$ cat src/rtl/qdma_master.sv
// QBUS DMA bus-master engine: arbitrates via DMR/DMG/SACK, runs single-word
// DATI/DATO cycles (bursting up to MAX_BURST words) and flags NXM on timeout.
module qdma_master #(
    parameter int ADDR_SETUP = 3,
    parameter int DATA_SETUP = 2,
    parameter int TIMEOUT    = 200,
    parameter int MAX_BURST  = 4
) (
    input  logic        clk,
    input  logic        reset,
    input  logic        dma_read_req,
    input  logic        dma_write_req,
    input  logic [21:0] dma_addr,
    input  logic [15:0] dma_wdata,
    output logic [15:0] dma_rdata,
    output logic        dma_complete,
    output logic        dma_nxm,
    output logic        dma_bus_master,
    input  logic        RDMGI,
    input  logic        RSYNC,
    input  logic        RRPLY,
    input  logic [15:0] rdal,
    output logic        TDMR,
    output logic        TSACK,
    output logic        TDMGO,
    output logic        TSYNC,
    output logic        TDIN,
    output logic        TDOUT,
    output logic        dma_assert_dal,
    output logic [21:0] dma_dal,
    output logic        dma_dalbe,
    output logic        dma_daltx,
    output logic        dma_dalst
);
    localparam int TW = ($clog2(TIMEOUT + 1) > 8) ? $clog2(TIMEOUT + 1) : 8;
    localparam int BW = $clog2(MAX_BURST + 1);
    localparam logic [7:0]    ADDR_LAST = 8'(ADDR_SETUP);
    localparam logic [7:0]    DATA_LAST = 8'(DATA_SETUP - 1);
    localparam logic [TW-1:0] TMO_LAST  = TW'(TIMEOUT - 1);
    localparam logic [BW-1:0] MAX_B     = BW'(MAX_BURST);

    typedef enum logic [3:0] {
        IDLE, REQ, WAITBUS, ADDR, ASYNC, DATA, RPLY, RPLYOFF, SYNCOFF, NEXT
    } state_t;

    // Bus receivers: index 0 = RDMGI, 1 = RSYNC, 2 = RRPLY.
    logic [2:0] raw_in;
    logic [2:0] sync_out;
    assign raw_in = {RRPLY, RSYNC, RDMGI};

    genvar gi;
    generate
        for (gi = 0; gi < 3; gi++) begin : g_sync
            logic [1:0] ff_reg;
            always_ff @(posedge clk) begin
                if (reset) ff_reg <= '0;
                else       ff_reg <= {ff_reg[0], raw_in[gi]};
            end
            assign sync_out[gi] = ff_reg[1];
        end
    endgenerate

    logic s_rdmgi, s_rsync, s_rrply, req;
    assign s_rdmgi = sync_out[0];
    assign s_rsync = sync_out[1];
    assign s_rrply = sync_out[2];
    assign req     = dma_read_req | dma_write_req;

    logic addr_unused;
    assign addr_unused = dma_addr[0];

    state_t        state_reg, state_next;
    logic [7:0]    cnt_reg, cnt_next;
    logic [TW-1:0] tmo_reg, tmo_next;
    logic [BW-1:0] burst_reg, burst_next;
    logic          dir_read_reg, dir_read_next;
    logic          nxm_flag_reg, nxm_flag_next;
    logic          rply_seen_reg, rply_seen_next;
    logic [15:0]   wdata_reg, wdata_next;
    logic [15:0]   rdata_reg, rdata_next;
    logic [21:0]   dal_reg, dal_next;
    logic          tdmr_reg, tdmr_next, tsack_reg, tsack_next, tdmgo_reg, tdmgo_next;
    logic          tsync_reg, tsync_next, tdin_reg, tdin_next, tdout_reg, tdout_next;
    logic          master_reg, master_next, assert_reg, assert_next;
    logic          dalbe_reg, dalbe_next, daltx_reg, daltx_next, dalst_reg, dalst_next;
    logic          complete_reg, complete_next, nxm_reg, nxm_next;

    always_ff @(posedge clk) begin
        if (reset) begin
            state_reg     <= IDLE;
            cnt_reg       <= '0;
            tmo_reg       <= '0;
            burst_reg     <= '0;
            dir_read_reg  <= 1'b0;
            nxm_flag_reg  <= 1'b0;
            rply_seen_reg <= 1'b0;
            wdata_reg     <= '0;
            rdata_reg     <= '0;
            dal_reg       <= '0;
            tdmr_reg      <= 1'b0;
            tsack_reg     <= 1'b0;
            tdmgo_reg     <= 1'b0;
            tsync_reg     <= 1'b0;
            tdin_reg      <= 1'b0;
            tdout_reg     <= 1'b0;
            master_reg    <= 1'b0;
            assert_reg    <= 1'b0;
            dalbe_reg     <= 1'b0;
            daltx_reg     <= 1'b0;
            dalst_reg     <= 1'b0;
            complete_reg  <= 1'b0;
            nxm_reg       <= 1'b0;
        end else begin
            state_reg     <= state_next;
            cnt_reg       <= cnt_next;
            tmo_reg       <= tmo_next;
            burst_reg     <= burst_next;
            dir_read_reg  <= dir_read_next;
            nxm_flag_reg  <= nxm_flag_next;
            rply_seen_reg <= rply_seen_next;
            wdata_reg     <= wdata_next;
            rdata_reg     <= rdata_next;
            dal_reg       <= dal_next;
            tdmr_reg      <= tdmr_next;
            tsack_reg     <= tsack_next;
            tdmgo_reg     <= tdmgo_next;
            tsync_reg     <= tsync_next;
            tdin_reg      <= tdin_next;
            tdout_reg     <= tdout_next;
            master_reg    <= master_next;
            assert_reg    <= assert_next;
            dalbe_reg     <= dalbe_next;
            daltx_reg     <= daltx_next;
            dalst_reg     <= dalst_next;
            complete_reg  <= complete_next;
            nxm_reg       <= nxm_next;
        end
    end

    always_comb begin
        state_next     = state_reg;
        cnt_next       = cnt_reg + 8'd1;
        tmo_next       = (tmo_reg == '1) ? tmo_reg : tmo_reg + 1'b1;
        burst_next     = burst_reg;
        dir_read_next  = dir_read_reg;
        nxm_flag_next  = nxm_flag_reg;
        rply_seen_next = rply_seen_reg;
        wdata_next     = wdata_reg;
        rdata_next     = rdata_reg;
        dal_next       = dal_reg;
        tdmr_next      = tdmr_reg;
        tsack_next     = tsack_reg;
        tdmgo_next     = tdmgo_reg;
        tsync_next     = tsync_reg;
        tdin_next      = tdin_reg;
        tdout_next     = tdout_reg;
        master_next    = master_reg;
        assert_next    = assert_reg;
        dalbe_next     = dalbe_reg;
        daltx_next     = daltx_reg;
        dalst_next     = 1'b0;
        complete_next  = 1'b0;
        nxm_next       = 1'b0;

        case (state_reg)
            IDLE: begin
                // A grant we did not ask for is passed down the chain until it falls.
                tdmgo_next = s_rdmgi;
                if (!s_rdmgi && req) begin
                    tdmr_next  = 1'b1;
                    state_next = REQ;
                end
            end
            REQ: begin
                if (s_rdmgi) begin
                    tsack_next = 1'b1;
                    tdmr_next  = 1'b0;
                    tdmgo_next = 1'b0;
                    state_next = WAITBUS;
                end
            end
            WAITBUS: begin
                if (!s_rsync && !s_rrply) begin
                    master_next = 1'b1;
                    burst_next  = '0;
                    state_next  = ADDR;
                end
            end
            ADDR: begin
                if (cnt_reg == 8'd0) begin
                    dir_read_next  = dma_read_req;
                    wdata_next     = dma_wdata;
                    dal_next       = {dma_addr[21:1], 1'b0};
                    assert_next    = 1'b1;
                    daltx_next     = 1'b1;
                    dalbe_next     = 1'b1;
                    dalst_next     = 1'b1;
                    nxm_flag_next  = 1'b0;
                    rply_seen_next = 1'b0;
                end
                if (cnt_reg == ADDR_LAST) begin
                    tsync_next = 1'b1;
                    tmo_next   = '0;
                    state_next = ASYNC;
                end
            end
            ASYNC: begin
                if (cnt_reg == 8'd1) begin
                    if (dir_read_reg) begin
                        daltx_next = 1'b0;
                        dalbe_next = 1'b0;
                        tdin_next  = 1'b1;
                        state_next = RPLY;
                    end else begin
                        dal_next   = {6'b0, wdata_reg};
                        dalst_next = 1'b1;
                        state_next = DATA;
                    end
                end
            end
            DATA: begin
                if (cnt_reg == DATA_LAST) begin
                    tdout_next = 1'b1;
                    state_next = RPLY;
                end
            end
            RPLY: begin
                // Read data is captured one clock after the synchronized reply.
                if (dir_read_reg && rply_seen_reg) begin
                    rdata_next = rdal;
                    tdin_next  = 1'b0;
                    state_next = RPLYOFF;
                end else if (!dir_read_reg && s_rrply) begin
                    tdout_next = 1'b0;
                    state_next = RPLYOFF;
                end else if (tmo_reg >= TMO_LAST) begin
                    tdin_next     = 1'b0;
                    tdout_next    = 1'b0;
                    nxm_flag_next = 1'b1;
                    state_next    = SYNCOFF;
                end else if (dir_read_reg && s_rrply) begin
                    rply_seen_next = 1'b1;
                end
            end
            RPLYOFF: begin
                if (!s_rrply) state_next = SYNCOFF;
            end
            SYNCOFF: begin
                tsync_next    = 1'b0;
                complete_next = 1'b1;
                nxm_next      = nxm_flag_reg;
                burst_next    = burst_reg + 1'b1;
                state_next    = NEXT;
            end
            NEXT: begin
                if (req && (burst_reg < MAX_B) && !nxm_flag_reg) begin
                    state_next = ADDR;
                end else begin
                    tsack_next  = 1'b0;
                    master_next = 1'b0;
                    assert_next = 1'b0;
                    dalbe_next  = 1'b0;
                    daltx_next  = 1'b0;
                    dal_next    = '0;
                    state_next  = IDLE;
                end
            end
            default: state_next = IDLE;
        endcase

        if (state_next != state_reg) cnt_next = '0;
    end

    assign dma_rdata      = rdata_reg;
    assign dma_complete   = complete_reg;
    assign dma_nxm        = nxm_reg;
    assign dma_bus_master = master_reg;
    assign TDMR           = tdmr_reg;
    assign TSACK          = tsack_reg;
    assign TDMGO          = tdmgo_reg;
    assign TSYNC          = tsync_reg;
    assign TDIN           = tdin_reg;
    assign TDOUT          = tdout_reg;
    assign dma_assert_dal = assert_reg;
    assign dma_dal        = dal_reg;
    assign dma_dalbe      = dalbe_reg;
    assign dma_daltx      = daltx_reg;
    assign dma_dalst      = dalst_reg;
endmodule

$ cat config.mk
export PLATFORM = ihp-sg13g2
export DESIGN_NAME = qdma_master
export DESIGN_NICKNAME = d
export VERILOG_FILES = /design/src/rtl/qdma_master.sv
export SDC_FILE = /design/constraint.sdc
export NUM_CORES = 1
export LEC_CHECK = 0
export ABC_AREA = 1
export CAP_MARGIN = 20
export CORE_ASPECT_RATIO = 1.2
export CORE_MARGIN = 24
export CORE_UTILIZATION = 65
export CTS_CLUSTER_DIAMETER = 50
export DETAILED_ROUTE_END_ITERATION = 16
export DONT_BUFFER_PORTS = 1
export GPL_ROUTABILITY_DRIVEN = 0
export HOLD_SLACK_MARGIN = 0.15
export PLACE_DENSITY = 0.9
export SLEW_MARGIN = 0
export SYNTH_ARGS = -nofsm -noshare
export SYNTH_HDL_FRONTEND = slang
export SYNTH_SLANG_ARGS = --single-unit
$ cat constraint.sdc
create_clock -name clk -period 2.9 [get_ports clk]
set_input_delay 0.58 -clock clk [delete_from_list [all_inputs] [get_ports clk]]
set_output_delay 0.58 -clock clk [all_outputs]
set_load 0.005 [all_outputs]
==> out/metrics.cfg, run 1 <==
[status]
outcome = finished, violations left
violations = max-fanout violations

[sta]
worstMarginPinSlew_ns = 0.4534
drv_fanout = 1
tns_ns = 0
whs_ns = 0.2589
fmax_ghz = 0.5658
slew_violations = 0
setup_viol = 0
rsz0062_at_grt = false
worst_clock_skew_ns = 0.006435
period_minus_slack_ns = 1.767
layout_worst_path_cycle_share_pct = 60.94
maxSlewHeadroom_pct = 81.92
hold_viol_final = 0

[yosys]
synth-simple-area-share_pct = 14.91
syn_avg_cell_area_sq_um = 16.48
yosys-top-cells-area = dfrbpq_1 (58%), a21oi_1 (8.6%), o21ai_1 (6.4%), inv_1 (4.4%), nor2_1 (4.1%)
yosys.area.top_type_share_pct = 58.27
seq_area_frac_synth_pct = 58.27
synth_xor_area_share_pct = 1.586
synth-main-ff-cell = dfrbpq_1
synth_area_sq_mm = 0.008239
muxShareOfSynthArea_pct = 0
synth_compound_area_share_pct = 17.57
synth_top_area_cell = dfrbpq_1
synth_comb_area_leader = compound AO/OA/AOI/OAI gates
yosys-top-cells-count = dfrbpq_1 (98), a21oi_1 (78), inv_1 (67)
synthMostInstantiatedCell = dfrbpq_1
ys_ff_latch = 98
synthCells = 500
synth_cell_type_count = 28
yosys_warnings = 1

[setup_path]
r2r_slack_ns = 1.13
end_kind = register
required_ns = 3.11
cp.arrival_ns = 1.98
path_class = reg -> reg
cp_max_fo = 8
startpoint_type = register

[detailed_routing]
drt-pass1-iter-count = 4
via_per_inst = 5.707
vias = 3601
wl_metal3_mm = 6.900
metal4_length_microns = 426
drt_iter0_markers = 243
drc = 0
ant_nets = 0
wl_metal2_mm = 8.201
routed_wl_mm = 15.53
routedWlPerCell_microns = 24.62

[pwr]
switching_power_mw = 0.4085
p_sw_share_pct = 14.99
leakagePower_nw = 215.0
vdd_ir_drop_max_v = 0.002740
p_per_area_mw_per_mm2 = 290.5
p_total_mw = 2.725
power.internal_mw = 2.316
seqPwrFrac_pct = 68.8
p_comb_share_pct = 3.3
clock_power_share_pct = 27.9

[clocking]
clk_latency_ns = 0.33
cts_tree = built
numCtsBuffers = 17
clk_pin_slew_ns = 0.04
clkSinkCount = 98
cts-hold-fix-buffers = 0
cts_setup_buffers = 0
cts_resized = 0
h-tree-depth = 4
clk_path_buf_depth = 2
cts_root_buf = buf_4

[place]
port_buffers = 0
dp_cells = 600
place_area_sq_mm = 0.008912
dp_hpwl_mm = 12.68

[global_route]
grt_antenna_before_repair = 0
track_usage_pct = 8.321
grt_pass1_vias = 3631
overflow = 0
grt_max_degree = 32
grt_pass1_wl_mm = 23.78

[die]
tap_cells = 0
die_area_sq_mm = 0.02583
rows = 31
fp.dieW_microns = 150.8
core_sq_mm = 0.01204
io_pins = 112
start_util_pct = 68.45
die_height_microns = 171.3

[cells_and_area]
final_cell_area_sq_mm = 0.009380
syn_to_final_growth_pct = 13.85
largest_reg_flops = 22
fillers = 496
fin_cells = 631
diodes = 0
nNetsFinal = 680
drive_gt1_share_pct = 5.705

[min_path]
hp-class = reg -> reg

[run]
maxCapViolCount = 0

==> metal layers <==
layer / global-route usage, % / vias up / share of wire, %
Metal5: 0 / - / 0.039
Metal4: 0.07133 / 2 / 2.7
Metal3: 13.02 / 80 / 44
Metal2: 21.06 / 1640 / 53
Metal1: - / 1879 / -
==> worst max-delay path, cell delays in order, from the launching register on <==
cell and delay [ns]:
dfrbpq_1 0.25, inv_1 0.15, nor4_2 0.21, nor2_2 0.12, o21ai_1 0.16, nand2_2 0.18, inv_4 0.09, buf_1 0.13
buf_1 0.18, o21ai_1 0.09, a21oi_1 0.06
==> power groups by stage <==
| stage | combinational (mW) | clock, mW | sequential [mW] |
|---|---|---|---|
| 2_1_floorplan | 0.0766 | 0 | 1.89 |
| 3_3_place_gp | 0.0806 | 0 | 1.89 |
| 3_5_place_dp | 0.0852 | 0 | 1.89 |
| 4_1_cts | 0.0858 | 0.774 | 1.87 |
| 5_1_grt | 0.103 | 0.823 | 1.87 |
| 6_report | 0.0901 | 0.760 | 1.87 |
==> cell families after synthesis <==
group / after synthesis
other: 1
xor gates and xnor gates: 9
AOI/OAI and AO/OA: 155
buffers and inverters: 94
DFF: 98
and+or+nand+nor: 143
==> path summary, 6_finish.rpt <==
kind	start	to	depth (start not counted)
worst max-delay path	state_reg[0]	dma_dal[15]	10
worst min-delay path	g_sync[1].ff_reg[0]	g_sync[1].ff_reg[1]	1
worst min register to register	g_sync[1].ff_reg[0]	g_sync[1].ff_reg[1]	1
worst max register to register	state_reg[0]	dma_dal[15]	10
==> stage by stage <==
stage / util (%) / setup WS [ns]
6_report: 77.93 / 1.133
5_1_grt: 77.93 / 0.9645
4_1_cts: 77.93 / 1.166
3_5_place_dp: 74.04 / 1.005
3_3_place_gp: 74.04 / 1.044
2_1_floorplan: - / 1.471
==> cell usage in the layout, fill, tap and decap left out <==
cell type | synthesis | routed
dfrbpq_1 | 98 | 98
tiehi | 1 | 98
inv_1 | 67 | 81
a21oi_1 | 78 | 78
o21ai_1 | 58 | 58
nor2_1 | 46 | 46
nand2_1 | 38 | 38
buf_1 | 19 | 27
a22oi_1 | 17 | 17
nor3_1 | 16 | 16
buf_8 | 3 | 16
nor2b_1 | 10 | 10
xnor2_1 | 8 | 8
nand3_1 | 7 | 7
nor3_2 | 6 | 6
nand2_2 | 5 | 5
nand2b_1 | 4 | 4
nor2_2 | 3 | 3
inv_4 | 3 | 3
and2_1 | 2 | 2
nand4_1 | 2 | 2
a221oi_1 | 2 | 2
nor2b_2 | 1 | 1
nor4_2 | 1 | 1
nor4_1 | 1 | 1
nand3b_1 | 1 | 1
xor2_1 | 1 | 1
buf_4 | 0 | 1
==> final cells by class <==
class                      count  area (sq um)  area share (%)
sequential                    98          4801           51.18
tie                           98         711.2           7.582
multi-input combinational    307          2807           29.92
clock buffer                  17         391.9           4.178
clock inverter                14         76.20          0.8124
timing repair buffer          27         196.0           2.089
inverter                      70         397.4           4.236
(Power assumes the default switching activity.)
==> inputs of run 2 (changes only) <==
--- a/config.mk
+++ b/config.mk
@@ -5,17 +5,17 @@
 export SDC_FILE = /design/constraint.sdc
 export NUM_CORES = 1
 export LEC_CHECK = 0
-export ABC_AREA = 1
+export ABC_AREA = 0
 export CAP_MARGIN = 20
 export CORE_ASPECT_RATIO = 1.2
 export CORE_MARGIN = 24
-export CORE_UTILIZATION = 65
+export CORE_UTILIZATION = 56
 export CTS_CLUSTER_DIAMETER = 50
 export DETAILED_ROUTE_END_ITERATION = 16
 export DONT_BUFFER_PORTS = 1
 export GPL_ROUTABILITY_DRIVEN = 0
 export HOLD_SLACK_MARGIN = 0.15
-export PLACE_DENSITY = 0.9
+export PLACE_DENSITY = 0.82
 export SLEW_MARGIN = 0
 export SYNTH_ARGS = -nofsm -noshare
 export SYNTH_HDL_FRONTEND = slang
==> constraint.sdc (replaced) <==
create_clock -name clk -period 1.5 [get_ports clk]
set_input_delay 0.3 -clock clk [delete_from_list [all_inputs] [get_ports clk]]
set_output_delay 0.3 -clock clk [all_outputs]
set_load 0.005 [all_outputs]
==> run 2 against run 1 <==
  * Cell count increased by 13%
  * Combinational power increased to 3.2 times the previous value
  * Area after synthesis increased by 5.3%
  * Sequential power increased by 93%
  * Non-clock buffer count increased by 85
  * Hold slack got worse by 0.089 ns
  * Core utilization decreased by 4.8 points
  * Critical endpoint is now dma_dal[8]
  * Register-to-register slack got worse by 1.1 ns
  * Clock skew decreased by 0.0028 ns
  * Clock power increased by 99%
  * The flow finishes with violations (max-fanout violations, negative setup slack)
  * Setup slack got worse by 1.1 ns
  * Fmax increased by 17%
==> out/metrics.cfg, run 2 <==
[sta]
layout_worst_path_cycle_share_pct = 100.3
whs_ns = 0.1701
worst_clock_skew_ns = 0.003589
drv_fanout = 2
period_minus_slack_ns = 1.505
setup_viol = 2
setup_ws_ns = -0.005064
hold_viol_final = 0
slew_violations = 0
rsz0062_at_grt = true
fmax_ghz = 0.6644
worstMarginPinSlew_ns = 0.3227
maxSlewHeadroom_pct = 87.13

[yosys]
synth-main-ff-cell = dfrbpq_1
ys_ff_latch = 98
syn_avg_cell_area_sq_um = 16.85
synth_top_area_cell = dfrbpq_1
synthMostInstantiatedCell = nand2_1
yosys.area.top_type_share_pct = 55.33
yosys-top-cells-area = dfrbpq_1 (55%), nand2_1 (8.5%), a21oi_1 (8.2%), a22oi_1 (2.8%), buf_1 (2.3%)
yosys-top-cells-count = nand2_1 (102), dfrbpq_1 (98), a21oi_1 (78)
yosys_warnings = 1
seq_area_frac_synth_pct = 55.33
synthCells = 515
synth_area_sq_mm = 0.008678
synth_cell_type_count = 31

[run]
maxCapViolCount = 0

[die]
core_sq_mm = 0.01499
die_height_microns = 184.4
io_pins = 112
die_area_sq_mm = 0.02980
rows = 35
start_util_pct = 57.91
tap_cells = 0
fp.dieW_microns = 161.6

[place]
place_ws_ns = -0.03130
dp_hpwl_mm = 13.43
port_buffers = 0

[pwr]
p_total_mw = 5.405
vdd_ir_drop_max_v = 0.01037
leakagePower_nw = 328.8
p_per_area_mw_per_mm2 = 493.3

[global_route]
grtUsagemetal2_pct = 22.11
grt_pass1_vias = 3789
overflow = 0
grt_use_metal4_pct = 0
top_usage_layer = Metal2
track_usage_pct = 7.974
grt_pass1_wl_mm = 26.68
metal3_usage_pct = 11.09
grt_antenna_before_repair = 0
grt_max_degree = 81

[setup_path]
cp.arrival_ns = 1.72
end_kind = register
startpoint_type = register
path_class = reg -> reg
cp_max_fo = 8
required_ns = 1.71

[cells_and_area]
largest_reg_flops = 22
drive_gt1_share_pct = 7.865
syn_to_final_growth_pct = 26.26
nNetsFinal = 761
diodes = 0
final_cell_mix = nand2_1 (101), tiehi (98), dfrbpq_1 (92)
layout_commonest_cell = nand2_1

[detailed_routing]
drc = 0
via_per_inst = 6.084
ant_nets = 0
routed_wl_mm = 19.35
vias = 4332
drt-pass1-iter-count = 5
drt_iter0_markers = 391
routedWlPerCell_microns = 27.18

[clocking]
numCtsBuffers = 17
cts_root_buf = buf_4
clk_latency_ns = 0.34
clkSinkCount = 98
cts_tree = built
clk_pin_slew_ns = 0.04
clk_path_buf_depth = 2
h-tree-depth = 4

[status]
violations = max-fanout violations, negative setup slack
outcome = finished, violations left

[min_path]
hp-class = in -> reg

## run 2: final timing paths
check / start / endpoint / slack (ns) / cells past startpoint
worst max-delay path: cnt_reg[3] / dma_dal[8] / -0.005 / 9
worst min register to register: wdata_reg[13] / wdata_reg[13] / 0.30 / 2
worst min-delay path: dma_addr[12] / dma_dal[12] / 0.17 / 3
worst max register to register: cnt_reg[3] / dma_dal[8] / -0.005 / 9
## run 2: what timing repair did
item / 4_1_cts / 5_1_grt
setup buffers: 1 / 5
endpoints found under the setup margin: 4 / 41
pin swaps: 1 / 6
hold buffers: 21 / 41
endpoints found under the hold margin: 80 / 62
resized for setup: 1 / 16
cloned: 0 / 0
## run 2: cell type report
class,instances,area (sq um)
Clock buffer,17,391.9
Fill cell,615,4030
Sequential cell,98,4812
Timing Repair Buffer,112,1482
Inverter,7,38.10
Clock inverter,14,76.20
Tie cell,98,711.2
Multi-Input combinational cell,366,3446
## run 2: metrics by stage
| step | cell area (sq um) | utilization [%] | std cells | setup TNS [ns] |
|---|---|---|---|---|
| final | 10960 | 73.11 | 712 | -0.007306 |
| after global routing | 10960 | 73.11 | 712 | -1.408 |
| after CTS | 10190 | 67.99 | 667 | 0 |
| after detailed placement | 9368 | 62.51 | 614 | -0.1014 |
| after global placement | 9368 | 62.51 | 614 | 0 |
| after floorplan | 9382 | - | 612 | 0 |
## run 2: cells by family (layout without fill, tap and decap cells)
| logic type | count (synthesis) | in the layout | share of synthesized area [%] |
|---|---|---|---|
| multiplexers | 2 | 2 | 0.4182 |
| AO/OA/AOI/OAI | 118 | 118 | 13.04 |
| AND/OR/NAND/NOR | 235 | 235 | 24.02 |
| flip-flops | 98 | 98 | 55.33 |
| other | 1 | 98 | 0.08364 |
| buffers and inverters | 50 | 150 | 5.269 |
| XOR/XNOR | 11 | 11 | 1.840 |
## run 2: power by group
part           total (mW)  internal (mW)  switching (mW)
Clock                1.51          0.833           0.679
Sequential           3.60           3.58          0.0243
Combinational       0.290          0.144           0.145
## run 2: per-layer routing
layer	routed length, microns	part of all wire [%]
Metal2	10570	55
Metal3	7428	38
Metal4	1275	6.6
Metal5	78	0.40
## run 2: worst max-delay path: stages, from the launching register on
cell and delay (ns):
dfrbpq_2 0.20, nor4_2 0.19, buf_1 0.14, nand4_1 0.18, o21ai_1 0.18, o21ai_1 0.12
buf_8 0.12, buf_1 0.13, nand2_1 0.06, a21oi_1 0.06
==> inputs of run 3 (changes only) <==
--- a/config.mk
+++ b/config.mk
@@ -16,6 +16,7 @@
 export GPL_ROUTABILITY_DRIVEN = 0
 export HOLD_SLACK_MARGIN = 0.15
 export PLACE_DENSITY = 0.82
+export SETUP_SLACK_MARGIN = 0.05
 export SLEW_MARGIN = 0
 export SYNTH_ARGS = -nofsm -noshare
 export SYNTH_HDL_FRONTEND = slang
==> run 3 against run 2 <==
  * Clock-buffer cell count unchanged
  * Combinational power increased by 2%
  * Critical endpoint is now cnt_reg[7]
  * Critical path depth decreased by 3
  * The run ends with max-fanout violations unresolved
  * Wire length decreased by 1.3%
  * Die area unchanged
  * Fmax increased by 2.3%
==> out/metrics.cfg, run 3 (synthesis gave the netlist of run 2 again) <==
[die]
tap_cells = 0
die_height_microns = 184.4
die_area_sq_mm = 0.02980
io_pins = 112
start_util_pct = 57.91
core_sq_mm = 0.01499
rows = 35
fp.dieW_microns = 161.6

[setup_path]
path_class = reg -> reg
required_ns = 1.70
crit_slowest_cell = mux2_2
critPathMaxStageDelay_ns = 0.28
crit_top_cell = nor4_2
cp.arrival_ns = 1.67
crit_buf_inv = 0
end_kind = register
startpoint_type = register
cp_max_fo = 8
path_delay_family = simple AND/OR/NAND/NOR gates
cp_cell_sequence = nor4_2, and4_1, nand3b_1, nand4_1, mux2_2, nor4_2

[sta]
worst_clock_skew_ns = 0.008023
drv_fanout = 2
tns_ns = 0
fmax_ghz = 0.6797
rsz0062_at_grt = true
hold_viol_final = 0
maxSlewHeadroom_pct = 86.12
period_minus_slack_ns = 1.471
layout_worst_path_cycle_share_pct = 98.09
worstMarginPinSlew_ns = 0.3481
setup_viol = 0
slew_violations = 0

[pwr]
seqPwrFrac_pct = 66.6
clock_power_share_pct = 27.9
switching_power_mw = 0.8446
p_comb_share_pct = 5.5
power.internal_mw = 4.564
p_sw_share_pct = 15.62
vdd_ir_drop_max_v = 0.007697
p_per_area_mw_per_mm2 = 492.3
leakagePower_nw = 330.2
p_total_mw = 5.409

[clocking]
clk_latency_ns = 0.34
clk_pin_slew_ns = 0.04
clk_path_buf_depth = 2
cts_root_buf = buf_4
h-tree-depth = 4
cts_tree = built
clkSinkCount = 98
numCtsBuffers = 17

[detailed_routing]
drt_iter0_markers = 340
routed_wl_mm = 19.10
drt-pass1-iter-count = 5
vias = 4310
drc = 0
routedWlPerCell_microns = 26.94
ant_nets = 0
via_per_inst = 6.079

[status]
violations = max-fanout violations
outcome = finished, violations left

[place]
port_buffers = 0
dp_hpwl_mm = 13.28

[global_route]
overflow = 0
grt_pass1_wl_mm = 26.53
track_usage_pct = 7.824
grt_antenna_before_repair = 0
grt_max_degree = 81
grt_pass1_vias = 3916

[run]
maxCapViolCount = 0

[cells_and_area]
fillers = 607
syn_to_final_growth_pct = 26.59
drive_gt1_share_pct = 8.745
diodes = 0
multi_input_area_sq_mm = 0.003442
largest_reg_flops = 22
nNetsFinal = 758
layout_commonest_cell = nand2_1
final_cell_mix = nand2_1 (101), tiehi (98), dfrbpq_1 (92)
register_area_sq_mm = 0.004812

[min_path]
hp-class = in -> reg

## run 3: changes by cell type in the layout (fill, tap and decap cells not counted), sizes merged
cell | previous run | this run
buf | 69 | 66
dlygate4sd2 | 0 | 1
dlygate4sd3 | 60 | 59
## run 3: final timing paths
check                              startpoint            end  slack [ns]  cells after the start
worst max-delay path               cnt_reg[2]     cnt_reg[7]        0.03                      6
worst min-delay path                    reset   state_reg[0]        0.13                      2
worst max register to register     cnt_reg[2]     cnt_reg[7]        0.03                      6
worst min register to register  wdata_reg[13]  wdata_reg[13]        0.30                      2
## run 3: power groups by stage
stage / Clock (mW) / Combinational [mW] / Sequential [mW]
floorplan: 0 / 0.165 / 3.63
global placement: 0 / 0.150 / 3.64
detailed placement: 0 / 0.157 / 3.64
CTS: 1.52 / 0.193 / 3.60
global route: 1.63 / 0.324 / 3.61
finish: 1.51 / 0.296 / 3.60
## run 3: what timing repair did
| item | 4_1_cts | 5_1_grt |
|---|---|---|
| resized for setup | 6 | 23 |
| gates cloned | 0 | 0 |
| hold endpoints to repair | 79 | 64 |
| endpoints found under the setup margin | 33 | 47 |
| setup buffers | 2 | 9 |
| hold buffers | 27 | 34 |
| pin swaps | 3 | 24 |
## run 3: metrics by stage
step                utilization (%)  cell area, sq um  cells  hold WS (ns)  setup WS [ns]
finish                        73.31             10990    709        0.1286        0.02872
global route                  73.31             10990    709        0.1564       -0.04837
CTS                           68.12             10210    666       0.02274        0.04889
detailed placement            61.86              9272    606        0.2492       -0.06732
global placement              61.86              9272    606        0.2505      -0.004612
floorplan                         -              9382    612        0.2464        0.06403
## run 3: per-layer routing
layer	wire (microns)	vias to the layer above	global-route usage (%)
Metal1	-	2112	-
Metal2	10900	2005	21.42
Metal3	7267	193	11.05
Metal4	940	0	0.04575
Metal5	0	-	0
## run 3: cell type report
| class | count | share of cell area, % |
|---|---|---|
| tie cells | 98 | 6.474 |
| repair buffers | 109 | 13.79 |
| clock inverters | 14 | 0.6936 |
| multi-input cells | 366 | 31.33 |
| inverters | 7 | 0.3468 |
| flip-flops and latches | 98 | 43.80 |
| clock buffers | 17 | 3.567 |
